File: config.mk
export PLATFORM = asap7
export DESIGN_NAME = dco_code_slewer
export DESIGN_NICKNAME = d
export VERILOG_FILES = /design/src/rtl/dco_code_pkg.sv /design/src/rtl/dco_therm_enc.sv /design/src/rtl/dco_code_slewer.sv
export SDC_FILE = /design/constraint.sdc
export NUM_CORES = 1
export LEC_CHECK = 0
export ABC_AREA = 1
export BUFFER_PORTS_ARGS = -buffer_cell BUFx2_ASAP7_75t_R
export CAP_MARGIN = 20
export CORE_MARGIN = 0.75
export CORE_UTILIZATION = 35
export CORNER = WC
export DETAILED_ROUTE_END_ITERATION = 12
export GPL_TIMING_DRIVEN = 0
export PLACE_DENSITY = 0.52
export SYNTH_ARGS = -nofsm -noshare
export SYNTH_HDL_FRONTEND = slang
export SYNTH_SLANG_ARGS = --single-unit
File: constraint.sdc
# times in ps, capacitances in fF
create_clock -name clk -period 900 [get_ports clk]
set_input_delay 180 -clock clk [delete_from_list [all_inputs] [get_ports clk]]
set_output_delay 180 -clock clk [all_outputs]
set_load 5 [all_outputs]
File: src/rtl/dco_code_pkg.sv
// Shared types and code arithmetic helpers for the DCO code slewer.
// Helpers work in int, wider than CODE_W+1, so clamp and step results never wrap.
package dco_code_pkg;

  typedef enum logic [1:0] {
    IDLE = 2'd0,
    SLEW = 2'd1,
    LOCK = 2'd2
  } slew_state_e;

  function automatic int clamp_code(input int code, input int lo, input int hi);
    if (code < lo) return lo;
    if (code > hi) return hi;
    return code;
  endfunction

  // Moves cur toward tgt by at most max_step and never overshoots.
  function automatic int step_toward(input int cur, input int tgt, input int max_step);
    if (tgt > cur) return (tgt - cur > max_step) ? cur + max_step : tgt;
    if (tgt < cur) return (cur - tgt > max_step) ? cur - max_step : tgt;
    return cur;
  endfunction

endpackage

File: src/rtl/dco_therm_enc.sv
// Binary code to thermometer decode: bit i is set iff i < code.
module dco_therm_enc #(
  parameter int N_COARSE = 128,
  parameter int CODE_W   = $clog2(N_COARSE + 1)
) (
  input  logic [CODE_W-1:0]   code,
  output logic [N_COARSE-1:0] therm
);

  always_comb begin
    therm = '0;
    for (int i = 0; i < N_COARSE; i++) therm[i] = (i < int'(code));
  end

endmodule

File: src/rtl/dco_code_slewer.sv
// Rate-limited DCO coarse-code slewer with registered thermometer output.
// Optional sigma-delta dither on the fractional code when DCO_CODE_DITHER_EN is defined.
//
// state | meaning
// IDLE  | out of reset, no target accepted yet, ready for a target
// SLEW  | stepping cur_code toward target, targets refused
// LOCK  | cur_code equals target, ready for a new target
module dco_code_slewer
  import dco_code_pkg::*;
#(
  parameter int N_COARSE = 128,
  parameter int CODE_W   = $clog2(N_COARSE + 1),
  parameter int MIN_CODE = 1,
  parameter int MAX_STEP = 4,
  parameter int FRAC_W   = 4
) (
  input  logic                clk,
  input  logic                reset,
  input  logic                code_valid,
  output logic                code_ready,
  input  logic [CODE_W-1:0]   code_in,
  input  logic [FRAC_W-1:0]   frac_in,
  input  logic                hold,
  output logic [N_COARSE-1:0] coarse_out,
  output logic [CODE_W-1:0]   cur_code,
  output logic                settled,
  output logic                clamp_err
);

  slew_state_e state_q, state_d;
  logic [CODE_W-1:0]   cur_q, tgt_q, out_code;
  logic [N_COARSE-1:0] therm_d, coarse_q;
  logic                clamp_err_q, accept;
  int                  tgt_new, step_next;

  assign code_ready = (state_q != SLEW);
  assign accept     = code_valid && code_ready && !hold;
  assign tgt_new    = clamp_code(int'(code_in), MIN_CODE, N_COARSE);
  assign step_next  = step_toward(int'(cur_q), int'(tgt_q), MAX_STEP);

  always_comb begin
    state_d = state_q;
    if (!hold) begin
      case (state_q)
        IDLE, LOCK: if (accept) state_d = (tgt_new == int'(cur_q)) ? LOCK : SLEW;
        SLEW:       if (cur_q == tgt_q) state_d = LOCK;
        default:    state_d = IDLE;
      endcase
    end
  end

  always_ff @(posedge clk) begin
    if (reset) begin
      state_q     <= IDLE;
      cur_q       <= CODE_W'(MIN_CODE);
      tgt_q       <= CODE_W'(MIN_CODE);
      clamp_err_q <= 1'b0;
      for (int i = 0; i < N_COARSE; i++) coarse_q[i] <= (i < MIN_CODE);
    end else begin
      state_q     <= state_d;
      clamp_err_q <= accept && (tgt_new != int'(code_in));
      if (accept) tgt_q <= CODE_W'(tgt_new);
      if (!hold && state_q == SLEW) cur_q <= CODE_W'(step_next);
      coarse_q    <= therm_d;
    end
  end

`ifdef DCO_CODE_DITHER_EN
  logic [FRAC_W-1:0] frac_q, acc_q;
  logic [FRAC_W:0]   acc_sum;
  logic              carry;

  assign acc_sum  = {1'b0, acc_q} + {1'b0, frac_q};
  assign carry    = (state_q == LOCK) && !hold && acc_sum[FRAC_W];
  assign out_code = (int'(cur_q) + int'(carry) > N_COARSE) ? CODE_W'(N_COARSE)
                                                          : cur_q + CODE_W'(carry);

  always_ff @(posedge clk) begin
    if (reset) begin
      frac_q <= '0;
      acc_q  <= '0;
    end else begin
      if (accept) frac_q <= frac_in;
      // Restart the modulator from zero on every new slew.
      if (!hold) begin
        if (state_q != SLEW && state_d == SLEW) acc_q <= '0;
        else if (state_q == LOCK)               acc_q <= acc_sum[FRAC_W-1:0];
      end
    end
  end
`else
  logic unused_frac;
  assign unused_frac = ^frac_in;
  assign out_code    = cur_q;
`endif

  dco_therm_enc #(.N_COARSE(N_COARSE), .CODE_W(CODE_W)) u_therm (
    .code  (out_code),
    .therm (therm_d)
  );

  assign coarse_out = coarse_q;
  assign cur_code   = cur_q;
  assign settled    = (state_q == LOCK);
  assign clamp_err  = clamp_err_q;

endmodule

# After elaboration in Yosys (flattened, before gate mapping)
# Index checks and enable logic that the tools add are counted.
dict set report totals {
  register_bits 147
  in_bits 16
}
dict set report op_classes {
  add_sub_neg 4
  order_cmp 134
  eq_ne 8
  mux 20
  n_bitwise 1
  reduce_logical 10
}
# op count
set op_table {}
lappend op_table {{$lt 7x8->1 const A} 64}
lappend op_table {{$lt 6x8->1 const A} 32}
lappend op_table {{$lt 5x8->1 const A} 16}
lappend op_table {{$mux 32} 3}
lappend op_table {{$lt 4x8->1 const A} 8}
lappend op_table {{$mux 8} 6}
lappend op_table {{$eq 32x9->1} 1}
lappend op_table {{$lt 3x8->1 const A} 4}
lappend op_table {{$ne 32x9->1} 1}
lappend op_table {{$gt 9x4->1 const B} 2}
lappend op_table {{$sub 8x8->9} 2}
lappend op_table {{$lt 1x8->1 const A} 2}
lappend op_table {{$lt 2x8->1 const A} 2}
lappend op_table {{$add 8x3->8 const B} 1}
lappend op_table {{$eq 8x8->1} 1}
lappend op_table {{$gt 8x8->1} 1}
lappend op_table {{$gt 8x8->1 const B} 1}
lappend op_table {{$lt 8x1->1 const B} 1}
lappend op_table {{$lt 8x8->1} 1}
lappend op_table {{$sub 8x3->8 const B} 1}
lappend op_table {{$mux 1} 7}
lappend op_table {{$mux 2} 3}
lappend op_table {{$logic_and 1x1->1} 4}
lappend op_table {{$ne 2x2->1 const B} 2}
lappend op_table {{11 further kinds} 11}

# Logic depth before layout (Yosys ltp)
# Gate-level depths: netlist (run 1).
dict set report depth {
  word_depth 9
  depth_mapped 15
}

# Modules after synthesis
# From an unflattened synthesis (run 1), not the netlist that was laid out.
dict set report unflattened {
  cells_unflattened 922
  area_unflattened_um2 111.727
}
# mod instances cells_each area_each_um2 seq_area_each_um2
set modules_own_cells {}
lappend modules_own_cells {dco_code_slewer 1 720 92.452 42.865}
lappend modules_own_cells {dco_therm_enc 1 202 19.275 0.000}

# Worst setup path before layout (run 1)
# No wires, ideal clock.
dict set report synth_path {
  kind {register to register}
  start {reg cur_q[3], in the netlist cur_code[3]}
  end {reg cur_q[0], in the netlist cur_code[0]}
  setup_ps 9.8
  arrival_ps 665.4
  setup_slack_ps 224.8
  path_stages_with_launch 15
  n_path_buf 1
  period_less_slack_ps 675.2
  path_cell_list {DFFHQNx1 BUFx12f XOR2x2 NOR2x1 INVx1 OAI21x1 AO221x1 FAx1 INVx2 NAND2x2 INVx4 AOI21x1 NOR2x2 NAND3x1 NAND2x2}
}
dict set report synth_via {
  elab_chain_cells 7
  elab_cells_between_ends 17
}
# item line_no
set synth_rtl {}
lappend synth_rtl {{start: declaration} dco_code_slewer.sv:31} ;# logic [CODE_W-1:0] cur_q, tgt_q, out_code;
lappend synth_rtl {{start signal: assignment} dco_code_slewer.sv:55} ;# cur_q <= CODE_W'(MIN_CODE);
lappend synth_rtl {{start signal: assignment} dco_code_slewer.sv:63} ;# if (!hold && state_q == SLEW) cur_q <= CODE_W'(step_next);
lappend synth_rtl {{$sub 8x8->9} dco_code_pkg.sv:19} ;# if (tgt > cur) return (tgt - cur > max_step) ? cur + max_step : tgt;
lappend synth_rtl {{$gt 9x4->1} dco_code_pkg.sv:19}
lappend synth_rtl {{$mux 8 (2 in series)} dco_code_pkg.sv:19}
lappend synth_rtl {{$mux 8} dco_code_pkg.sv:20} ;# if (tgt < cur) return (cur - tgt > max_step) ? cur - max_step : tgt;
lappend synth_rtl {{$mux 8} dco_code_pkg.sv:21} ;# return cur;
lappend synth_rtl {{$mux 8} dco_code_pkg.sv:20}
# Several ways; a longest one is shown, not always the timed one. The select of a mux whose other input is x is not followed.
# A chain may end at the register's enable or synchronous reset.

# Final worst setup path (run 1)
# Ends and elaborated chain as after synthesis.

==> results.toml, run 1 <==
[clocking]
cts.sink_count = 147
clock_latency_ps = 127
cts_tree = "done"
cts-root-buf = "BUFx4"
clkTransAtPathRegs_ps = 28
h-tree-depth = 4
numCtsBuffers = 17
cts_buffer_depth = 2
post-cts-setup-buffers = 0
cts_resized = 0
hold_buffers = 0

[setup_path]
critPathMaxStageDelay_ps = 92
path_max_fanout = 10
crit_chain = "BUFx12f -> XOR2x2 -> NOR2x1 -> INVx1 -> OAI21x1 -> AO221x1 -> FAx1 -> INVx2 -> NAND2x2 -> INVx4 -> AOI21x1 -> NOR2x2 -> NAND3x1 -> NAND2x2"
cpMostUsedCell = "NAND2x2"
required_ps = 1017
worstSetupPathType = "flop to flop"
path_buf_inv = 4
critical_path.top_delay_family = "simple AND/OR/NAND/NOR gates"
critical_path_arrival_ps = 860
startpoint_type = "flop"
crit_path_top_delay_cell = "DFFHQNx1"
crit_path_end_kind = "flop"

[logic_synthesis]
syn_area_um2 = 99.5
syn_nets = 807
yosysWarnings = 1
yosysUniqueCellTypes = 33
synthCells = 790
seq_area_frac_synth = 0.431
synth-seq-cells = 147
synth_area_per_cell_um2 = 0.126

[pwr]
ir_worst_vdd_mv = 1.28
p_switching_w = 0.000152
p_leak_nw = 1700
p_per_area_nw_per_um2 = 3660
p_comb_frac = 0.258
sequentialPowerShare = 0.382
p_clk_frac = 0.360
p_sw_frac = 0.340
intPower_w = 0.000293

[run]
drv_cap = 0

[route]
drc = 0
vias_per_cell = 6.13
vias = 6712
ant_nets = 0
drt_first_pass_iters = 4
wl_per_cell_um = 2.14
drt_wl_total_um = 2340
drt_iter0_drc = 77

[global_route]
grt_pass1_wl_um = 3490
grt.total_usage = 0.0849
grt_start_max_net_pins = 19
overflow = 0
grt_pass1_vias = 6158

[timing]
hold_viol = 0
post-route-period-util = 0.825
tightest_slew_ps = 148
fmax_ghz = 1.35
drv_slew = 0
setup_violations = 0
period_needed_ps = 743
finalClockSkew_ps = 11.4
hold_slack_ps = 89.1
rsz0062_at_grt = "false"
slew_headroom = 0.537
setup-tns-final_ps = 0

[layout]
fin_nets = 975
syn_to_final_growth_pct = 22.5
drive_above_1_share = 0.405
multi_input_comb_area_um2 = 43.8
seq_area_um2 = 42.9
nFillCells = 1463
antennaDiodeCount = 0

[floorplanning]
num_rows = 62
die_area_um2 = 337
core_um2 = 282
die-width_um = 18.4
initial_core_util = 0.353
fp.dieH_um = 18.4
num_io_pins = 155

[placed_design]
place_congestion = 0.566
hpwl_um = 1840
numPortBuffers = 149

[hold_path]
min_path_type = "input pin to flop"

[status]
status = "complete, no violations"
routing by layer:
metal	vias to the layer above	track usage	wire [µm]
M1	2754	-	-
M2	3594	0.190	978
M3	275	0.179	1170
M4	89	0.0228	131
M5	0	0.0199	59
M6	0	0	0
M7	-	0	0
kinds of logic (layout without fill, tap and decap cells):
group,after synthesis,after routing,synth area share
compound gates,227,227,0.236
xor+xnor,36,36,0.0580
fa+ha+maj,1,1,0.00205
buf+inv,227,408,0.129
flops,147,147,0.431
simple gates,152,152,0.144
final cells by class:
type,instances,share of cell area
multi-input combinational,416,0.359
clock inverter,14,0.0337
tap,124,0.0297
buffer,52,0.0390
timing repair buffer,149,0.0891
clock buffer,18,0.0312
inverter,175,0.0666
sequential,147,0.352
flip-flops by register name, summed over array words and instances (netlist names):
signal      cells
coarse_out    128
state_q         2
cur_code        8
clamp_err       1
tgt_q           8
worst register-to-register path, stage delays in order, from the launching register on:
cell	delay (ps)
DFFHQNx1	92
BUFx12f	41
XOR2x2	73
NOR2x1	32
INVx1	30
OAI21x1	24
AO221x1	54
FAx1	70
INVx2	67
NAND2x2	72
INVx4	25
AOI21x1	62
NOR2x2	39
NAND3x1	34
NAND2x2	17
path summary, 6_finish.rpt:
| kind | cells after the start | startpoint | slack (ps) | end |
|---|---|---|---|---|
| max | 14 | cur_code[3] | 157 | cur_code[0] |
| min | 3 | code_in[3] | 89 | tgt_q[3] |
| max reg2reg | 14 | cur_code[3] | 157 | cur_code[0] |
| min reg2reg | 3 | state_q[0] | 118 | state_q[0] |
cells in the final DEF, fill, tap and decap left out, types with 3 or more instances in the layout:
cell type	netlist	layout
AND3x1	12	12
NAND3x1	4	4
XOR2x2	31	31
BUFx12f	3	3
CKINVDCx8	0	3
NOR2x2	7	7
OAI21x1	32	32
OA21x2	73	73
NOR2x1	47	47
BUFx10	0	16
AO21x1	68	68
DFFHQNx1	147	147
CKINVDCx6p67	0	3
NAND2x2	4	4
AOI21x1	45	45
XNOR2x2	5	5
INVx5	1	3
BUFx3	4	4
AND2x2	18	18
INVx4	3	3
BUFx2	40	189
INVx2	7	7
NAND2x1	48	48
OA211x2	7	7
OR3x1	8	8
INVx1	163	163
BUFx6f	4	4
CKINVDCx10	0	3
per-stage QoR:
stage	cells	power (W)	worst slack (ps)	cell area, µm²	util
3_5_place_dp	1063	0.000292	166	114	0.404
2_1_floorplan	790	0.000271	225	99.5	-
4_1_cts	1095	0.000449	155	122	0.432
6_report	1095	0.000446	157	122	0.432
5_1_grt	1095	0.000459	126	122	0.432
3_3_place_gp	1063	0.000292	167	114	0.404
Yosys cell counts:
library cell / count / area [µm²]
AND2x2: 18 / 1.57
AND2x4: 1 / 0.146
AND3x1: 12 / 1.05
AND5x1: 1 / 0.117
AO21x1: 68 / 5.95
AO221x1: 1 / 0.146
AO32x1: 1 / 0.117
AOI21x1: 45 / 5.25
BUFx12f: 3 / 0.787
BUFx2: 40 / 2.92
BUFx3: 4 / 0.350
BUFx4f: 1 / 0.117
BUFx6f: 4 / 0.583
DFFHQNx1: 147 / 42.9
FAx1: 1 / 0.204
INVx1: 163 / 7.13
INVx13: 1 / 0.219
INVx2: 7 / 0.408
INVx4: 3 / 0.262
INVx5: 1 / 0.102
NAND2x1: 48 / 4.20
NAND2x2: 4 / 0.583
NAND3x1: 4 / 0.642
NOR2x1: 47 / 4.11
NOR2x2: 7 / 1.02
OA211x2: 7 / 0.816
OA21x2: 73 / 7.45
OAI21x1: 32 / 3.73
OR2x2: 1 / 0.0875
OR3x1: 8 / 0.700
OR3x2: 1 / 0.102
XNOR2x2: 5 / 0.802
XOR2x2: 31 / 4.97
power groups by stage:
stage                     registers [W]  clock network (W)  logic (W)
after floorplan                0.000176                  0  0.0000953
after global placement         0.000176                  0   0.000116
after detailed placement       0.000176                  0   0.000116
after CTS                      0.000171           0.000162   0.000116
after global routing           0.000171           0.000168   0.000121
final                          0.000171           0.000161   0.000115
Power figures use the tool's default switching activity.
==> run 2: changes to the inputs <==
--- a/config.mk
+++ b/config.mk
@@ -13,7 +13,7 @@
 export CORNER = WC
 export DETAILED_ROUTE_END_ITERATION = 12
 export GPL_TIMING_DRIVEN = 0
-export PLACE_DENSITY = 0.52
+export PLACE_DENSITY = 0.54
 export SYNTH_ARGS = -nofsm -noshare
 export SYNTH_HDL_FRONTEND = slang
 export SYNTH_SLANG_ARGS = --single-unit
==> constraint.sdc (replaced) <==
# times in ps, capacitances in fF
create_clock -name clk -period 660 [get_ports clk]
set_input_delay 132 -clock clk [delete_from_list [all_inputs] [get_ports clk]]
set_output_delay 132 -clock clk [all_outputs]
set_load 5 [all_outputs]
==> run 2 against run 1 <==
Utilization up 0.22 points. Critical path depth down 2. Global-route usage down 0.066 points. Clock skew up 0.086 ps. Flip-flop and latch count unchanged. Sequential share of layout area down 0.17 points.
==> results.toml, run 2 (synthesized netlist as in run 1, its figures left out) <==
[timing]
hold_slack_ps = 35.3
tightest_slew_ps = 146
slew_headroom = 0.544
hold_viol = 0
drv_slew = 0
post-route-period-util = 0.948
rsz0062_at_grt = "false"
fmax_ghz = 1.60
finalClockSkew_ps = 11.5
period_needed_ps = 626
setup_violations = 0

[route]
wl_per_cell_um = 2.09
drt_first_pass_iters = 4
drt_iter0_drc = 76
drc = 0
vias_per_cell = 5.97
vias = 6609
drt_wl_total_um = 2320
ant_nets = 0

[setup_path]
crit_path_top_delay_cell = "FAx1"
path_buf_inv = 1
startpoint_type = "flop"
critPathMaxStageDelay_ps = 91
path_max_fanout = 7
crit_chain = "BUFx6f -> XOR2x2 -> NOR2x1 -> AOI21x1 -> OAI21x1 -> AO221x1 -> FAx1 -> NAND2x1 -> OAI21x1 -> NAND3x1 -> AOI21x1 -> NAND2x2"
worstSetupPathType = "flop to flop"
required_ps = 763
crit_path_end_kind = "flop"
critical_path_arrival_ps = 729
critical_path.top_delay_family = "compound AO/OA/AOI/OAI gates"

[pwr]
p_leak_nw = 1710
p_per_area_nw_per_um2 = 4920
ir_worst_vdd_mv = 1.79
power.total_w = 0.000602

[placed_design]
numPortBuffers = 149
place_congestion = 0.570
hpwl_um = 1820
placed_area_um2 = 114
place_inst = 1063

[clocking]
clkTransAtPathRegs_ps = 29
cts_tree = "done"
cts.sink_count = 147
numCtsBuffers = 17
clock_latency_ps = 129
h-tree-depth = 4
cts-root-buf = "BUFx4"
cts_buffer_depth = 2

[floorplanning]
fp.dieH_um = 18.4
die_area_um2 = 337
core_um2 = 282
initial_core_util = 0.353
num_rows = 62
die-width_um = 18.4
num_io_pins = 155

[hold_path]
min_path_type = "input pin to flop"

[global_route]
grt.total_usage = 0.0842
grt_start_max_net_pins = 19
overflow = 0
grt_pass1_vias = 6246
grt_pass1_wl_um = 3470

[layout]
fin_cells = 1107
multi_input_comb_area_um2 = 43.8
syn_to_final_growth_pct = 23.1
final_area_um2 = 123
final_util = 0.434
nFillCells = 1446
largest_reg_flops = 128
final_common_cell = "BUFx2"
fin_nets = 987
drive_above_1_share = 0.415
antennaDiodeCount = 0
final_cell_mix = "BUFx2, INVx1, DFFHQNx1"
seq_area_um2 = 42.9

[status]
status = "complete, no violations"

[run]
drv_cap = 0
run 2: final cells by class:
cell class | instances | share of cell area
well taps | 124 | 0.0295
multi-input cells | 416 | 0.357
flip-flops and latches | 147 | 0.350
clock inverters | 15 | 0.0345
clock buffers | 17 | 0.0275
plain buffers | 52 | 0.0388
inverters | 175 | 0.0665
repair buffers | 161 | 0.0960
run 2: power by group:
group / total [W] / internal, W / switching (W)
Clock: 0.000207 / 0.000101 / 0.000106
Combinational: 0.000163 / 0.0000643 / 0.0000976
Sequential: 0.000232 / 0.000228 / 0.00000443
Total: 0.000602 / 0.000393 / 0.000208
run 2: worst min-delay path, stage by stage:
cell     delay, ps
BUFx2           27
OAI21x1         15
AOI21x1         13
run 2: timing repair:
item,4_1_cts,5_1_grt
endpoints found under the setup margin,8,4
hold endpoints to repair,0,0
cloned,0,0
setup buffers,5,7
pin swaps,1,1
hold buffers,0,0
resized for setup,1,1
run 2: final timing paths:
check | startpoint | to | slack [ps] | cells past startpoint
setup reg to reg | tgt_q[2] | cur_code[0] | 34 | 12
hold / removal | code_in[3] | tgt_q[3] | 35 | 3
setup / recovery | tgt_q[2] | cur_code[0] | 34 | 12
hold reg to reg | state_q[0] | state_q[0] | 116 | 3
run 2: metal layers:
metal | GRT usage | up-vias | wire, µm
M4 | 0.0244 | 82 | 138
M1 | - | 2778 | -
M3 | 0.176 | 304 | 1150
M2 | 0.188 | 3445 | 962
M5 | 0.0198 | 0 | 61
M6 | 0 | 0 | 0
M7 | 0 | - | 0
run 2: through the flow:
stage	setup TNS, ps	worst slack [ps]
global route	0	7.02
detailed placement	-374	-69.2
CTS	0	19.0
finish	0	34.0
floorplan	-14.2	-7.58
global placement	-365	-66.6
==> run 3: changes to the inputs <==
--- a/config.mk
+++ b/config.mk
@@ -13,7 +13,6 @@
 export CORNER = WC
 export DETAILED_ROUTE_END_ITERATION = 12
 export GPL_TIMING_DRIVEN = 0
-export PLACE_DENSITY = 0.54
 export SYNTH_ARGS = -nofsm -noshare
 export SYNTH_HDL_FRONTEND = slang
 export SYNTH_SLANG_ARGS = --single-unit
==> run 3 against run 2 <==
First-iteration DRC count grew 36%. Via count increased by 2.5%. Flip-flop and latch count did not move. Combinational power is essentially flat. Non-clock buffer count down 2. Wire length is 3.8% lower. Sequential power about the same. Register-to-register slack worse by 14 ps. Critical path depth up 1. Power hardly changed. Highest routed layer unchanged.
==> results.toml, run 3 (synthesized netlist as in run 1, its figures left out) <==
[pwr]
p_clk_frac = 0.343
intPower_w = 0.000402
power.total_w = 0.000602
p_per_area_nw_per_um2 = 4950
p_comb_frac = 0.271
p_sw_frac = 0.330
ir_worst_vdd_mv = 1.68
sequentialPowerShare = 0.387
p_switching_w = 0.000199
p_leak_nw = 1710

[setup_path]
required_ps = 758
worstSetupPathType = "flop to flop"
crit_path_end_kind = "flop"
crit_path_top_delay_cell = "DFFHQNx1"
rrSetupSlack_ps = 20
crit_chain = "BUFx6f -> XOR2x2 -> NOR2x1 -> AOI21x1 -> OAI21x1 -> AO221x1 -> FAx1 -> BUFx3 -> NAND2x1 -> OAI21x1 -> INVx1 -> OAI21x1 -> AOI21x1"
startpoint_type = "flop"
critical_path.top_delay_family = "compound AO/OA/AOI/OAI gates"
critPathMaxStageDelay_ps = 81
critical_path_arrival_ps = 739
cpMostUsedCell = "OAI21x1"
path_max_fanout = 10
path_buf_inv = 3

[route]
wl_per_cell_um = 2.02
top_layer_used = "M5"
drt_iter0_drc = 103
ant_nets = 0
drt-m2-wl_um = 933
wl_m4_um = 147
dr_wl_m3_um = 1100
drc = 0
vias_per_cell = 6.13
drt_wl_total_um = 2230
vias = 6772
drt_first_pass_iters = 4

[layout]
final_util = 0.431
drive_above_1_share = 0.413
final_cell_mix = "BUFx2, INVx1, DFFHQNx1"
final_common_cell = "BUFx2"
largest_reg_flops = 128
fin_nets = 985
antennaDiodeCount = 0
syn_to_final_growth_pct = 22.2

[timing]
drv_slew = 0
period_needed_ps = 640
slew_headroom = 0.543
fmax_ghz = 1.56
finalClockSkew_ps = 12.5
tightest_slew_ps = 146
post-route-period-util = 0.970
setup_violations = 0
hold_slack_ps = 37.6
hold_viol = 0

[clocking]
hold_buffers = 0
numCtsBuffers = 17
h-tree-depth = 4
cts_tree = "done"
cts.sink_count = 147
cts-root-buf = "BUFx4"
cts_buffer_depth = 2
clkTransAtPathRegs_ps = 28
clock_latency_ps = 128

[placed_design]
hpwl_um = 1760
place_congestion = 0.568
numPortBuffers = 149

[floorplanning]
num_rows = 62
die-width_um = 18.4
num_io_pins = 155
die_area_um2 = 337
initial_core_util = 0.353
core_um2 = 282
fp.dieH_um = 18.4

[global_route]
grt_pass1_vias = 6187
grt.total_usage = 0.0803
overflow = 0
grt_start_max_net_pins = 17
grt_pass1_wl_um = 3360

[run]
drv_cap = 0

[hold_path]
min_path_type = "input pin to flop"

[status]
status = "complete, no violations"
run 3: cell count changes in the layout (fill, tap and decap cells not counted), sizes merged:
cell,before,now
INV,179,181
CKINVDC,11,7
run 3: through the flow:
stage / setup TNS [ps] / cell area [µm²] / setup slack, ps / std cells
2_1_floorplan: -14.2 / 99.5 / -7.58 / 790
5_1_grt: -5.74 / 122 / -3.40 / 1105
6_report: 0 / 122 / 19.7 / 1105
3_3_place_gp: -374 / 114 / -67.7 / 1063
4_1_cts: 0 / 121 / 8.28 / 1098
3_5_place_dp: -375 / 114 / -68.8 / 1063
run 3: worst reg2reg max path, stage delays in order (launching register included):
cell and delay, ps:
DFFHQNx1 81, BUFx6f 41, XOR2x2 77, NOR2x1 36, AOI21x1 33, OAI21x1 26
AO221x1 55, FAx1 80, BUFx3 38, NAND2x1 28, OAI21x1 36, INVx1 43
OAI21x1 23, AOI21x1 20
run 3: worst paths after layout:
kind	start	end	cells past startpoint
worst min-delay path	code_in[3]	tgt_q[3]	3
worst max-delay path	cur_code[2]	cur_code[1]	13
worst min register to register	state_q[0]	state_q[0]	3
worst max register to register	cur_code[2]	cur_code[1]	13
run 3: routing by layer:
| metal | vias to the layer above | global-route usage |
|---|---|---|
| M3 | 337 | 0.167 |
| M7 | - | 0 |
| M5 | 0 | 0.0176 |
| M2 | 3579 | 0.183 |
| M1 | 2774 | - |
| M6 | 0 | 0 |
| M4 | 82 | 0.0228 |
run 3: power by group through the flow:
stage / clock, W / sequential (W) / combinational (W)
2_1_floorplan: 0 / 0.000239 / 0.000130
3_3_place_gp: 0 / 0.000240 / 0.000156
3_5_place_dp: 0 / 0.000240 / 0.000157
4_1_cts: 0.000207 / 0.000233 / 0.000159
5_1_grt: 0.000214 / 0.000233 / 0.000171
6_report: 0.000206 / 0.000233 / 0.000163
run 3: layout make-up:
cell class                 count  area, µm²
fill                        1476        160
multi-input combinational    416       43.8
sequential                   147       42.9
timing repair buffer         159       11.7
inverter                     175       8.14
buffer                        52       4.75
clock buffer                  19       3.88
tap                          124       3.62
clock inverter                13       2.93
run 3: timing repair:
action,4_1_cts,5_1_grt
pin swaps,1,2
setup endpoints to repair,8,8
gates resized for setup,0,1
setup buffers,3,7
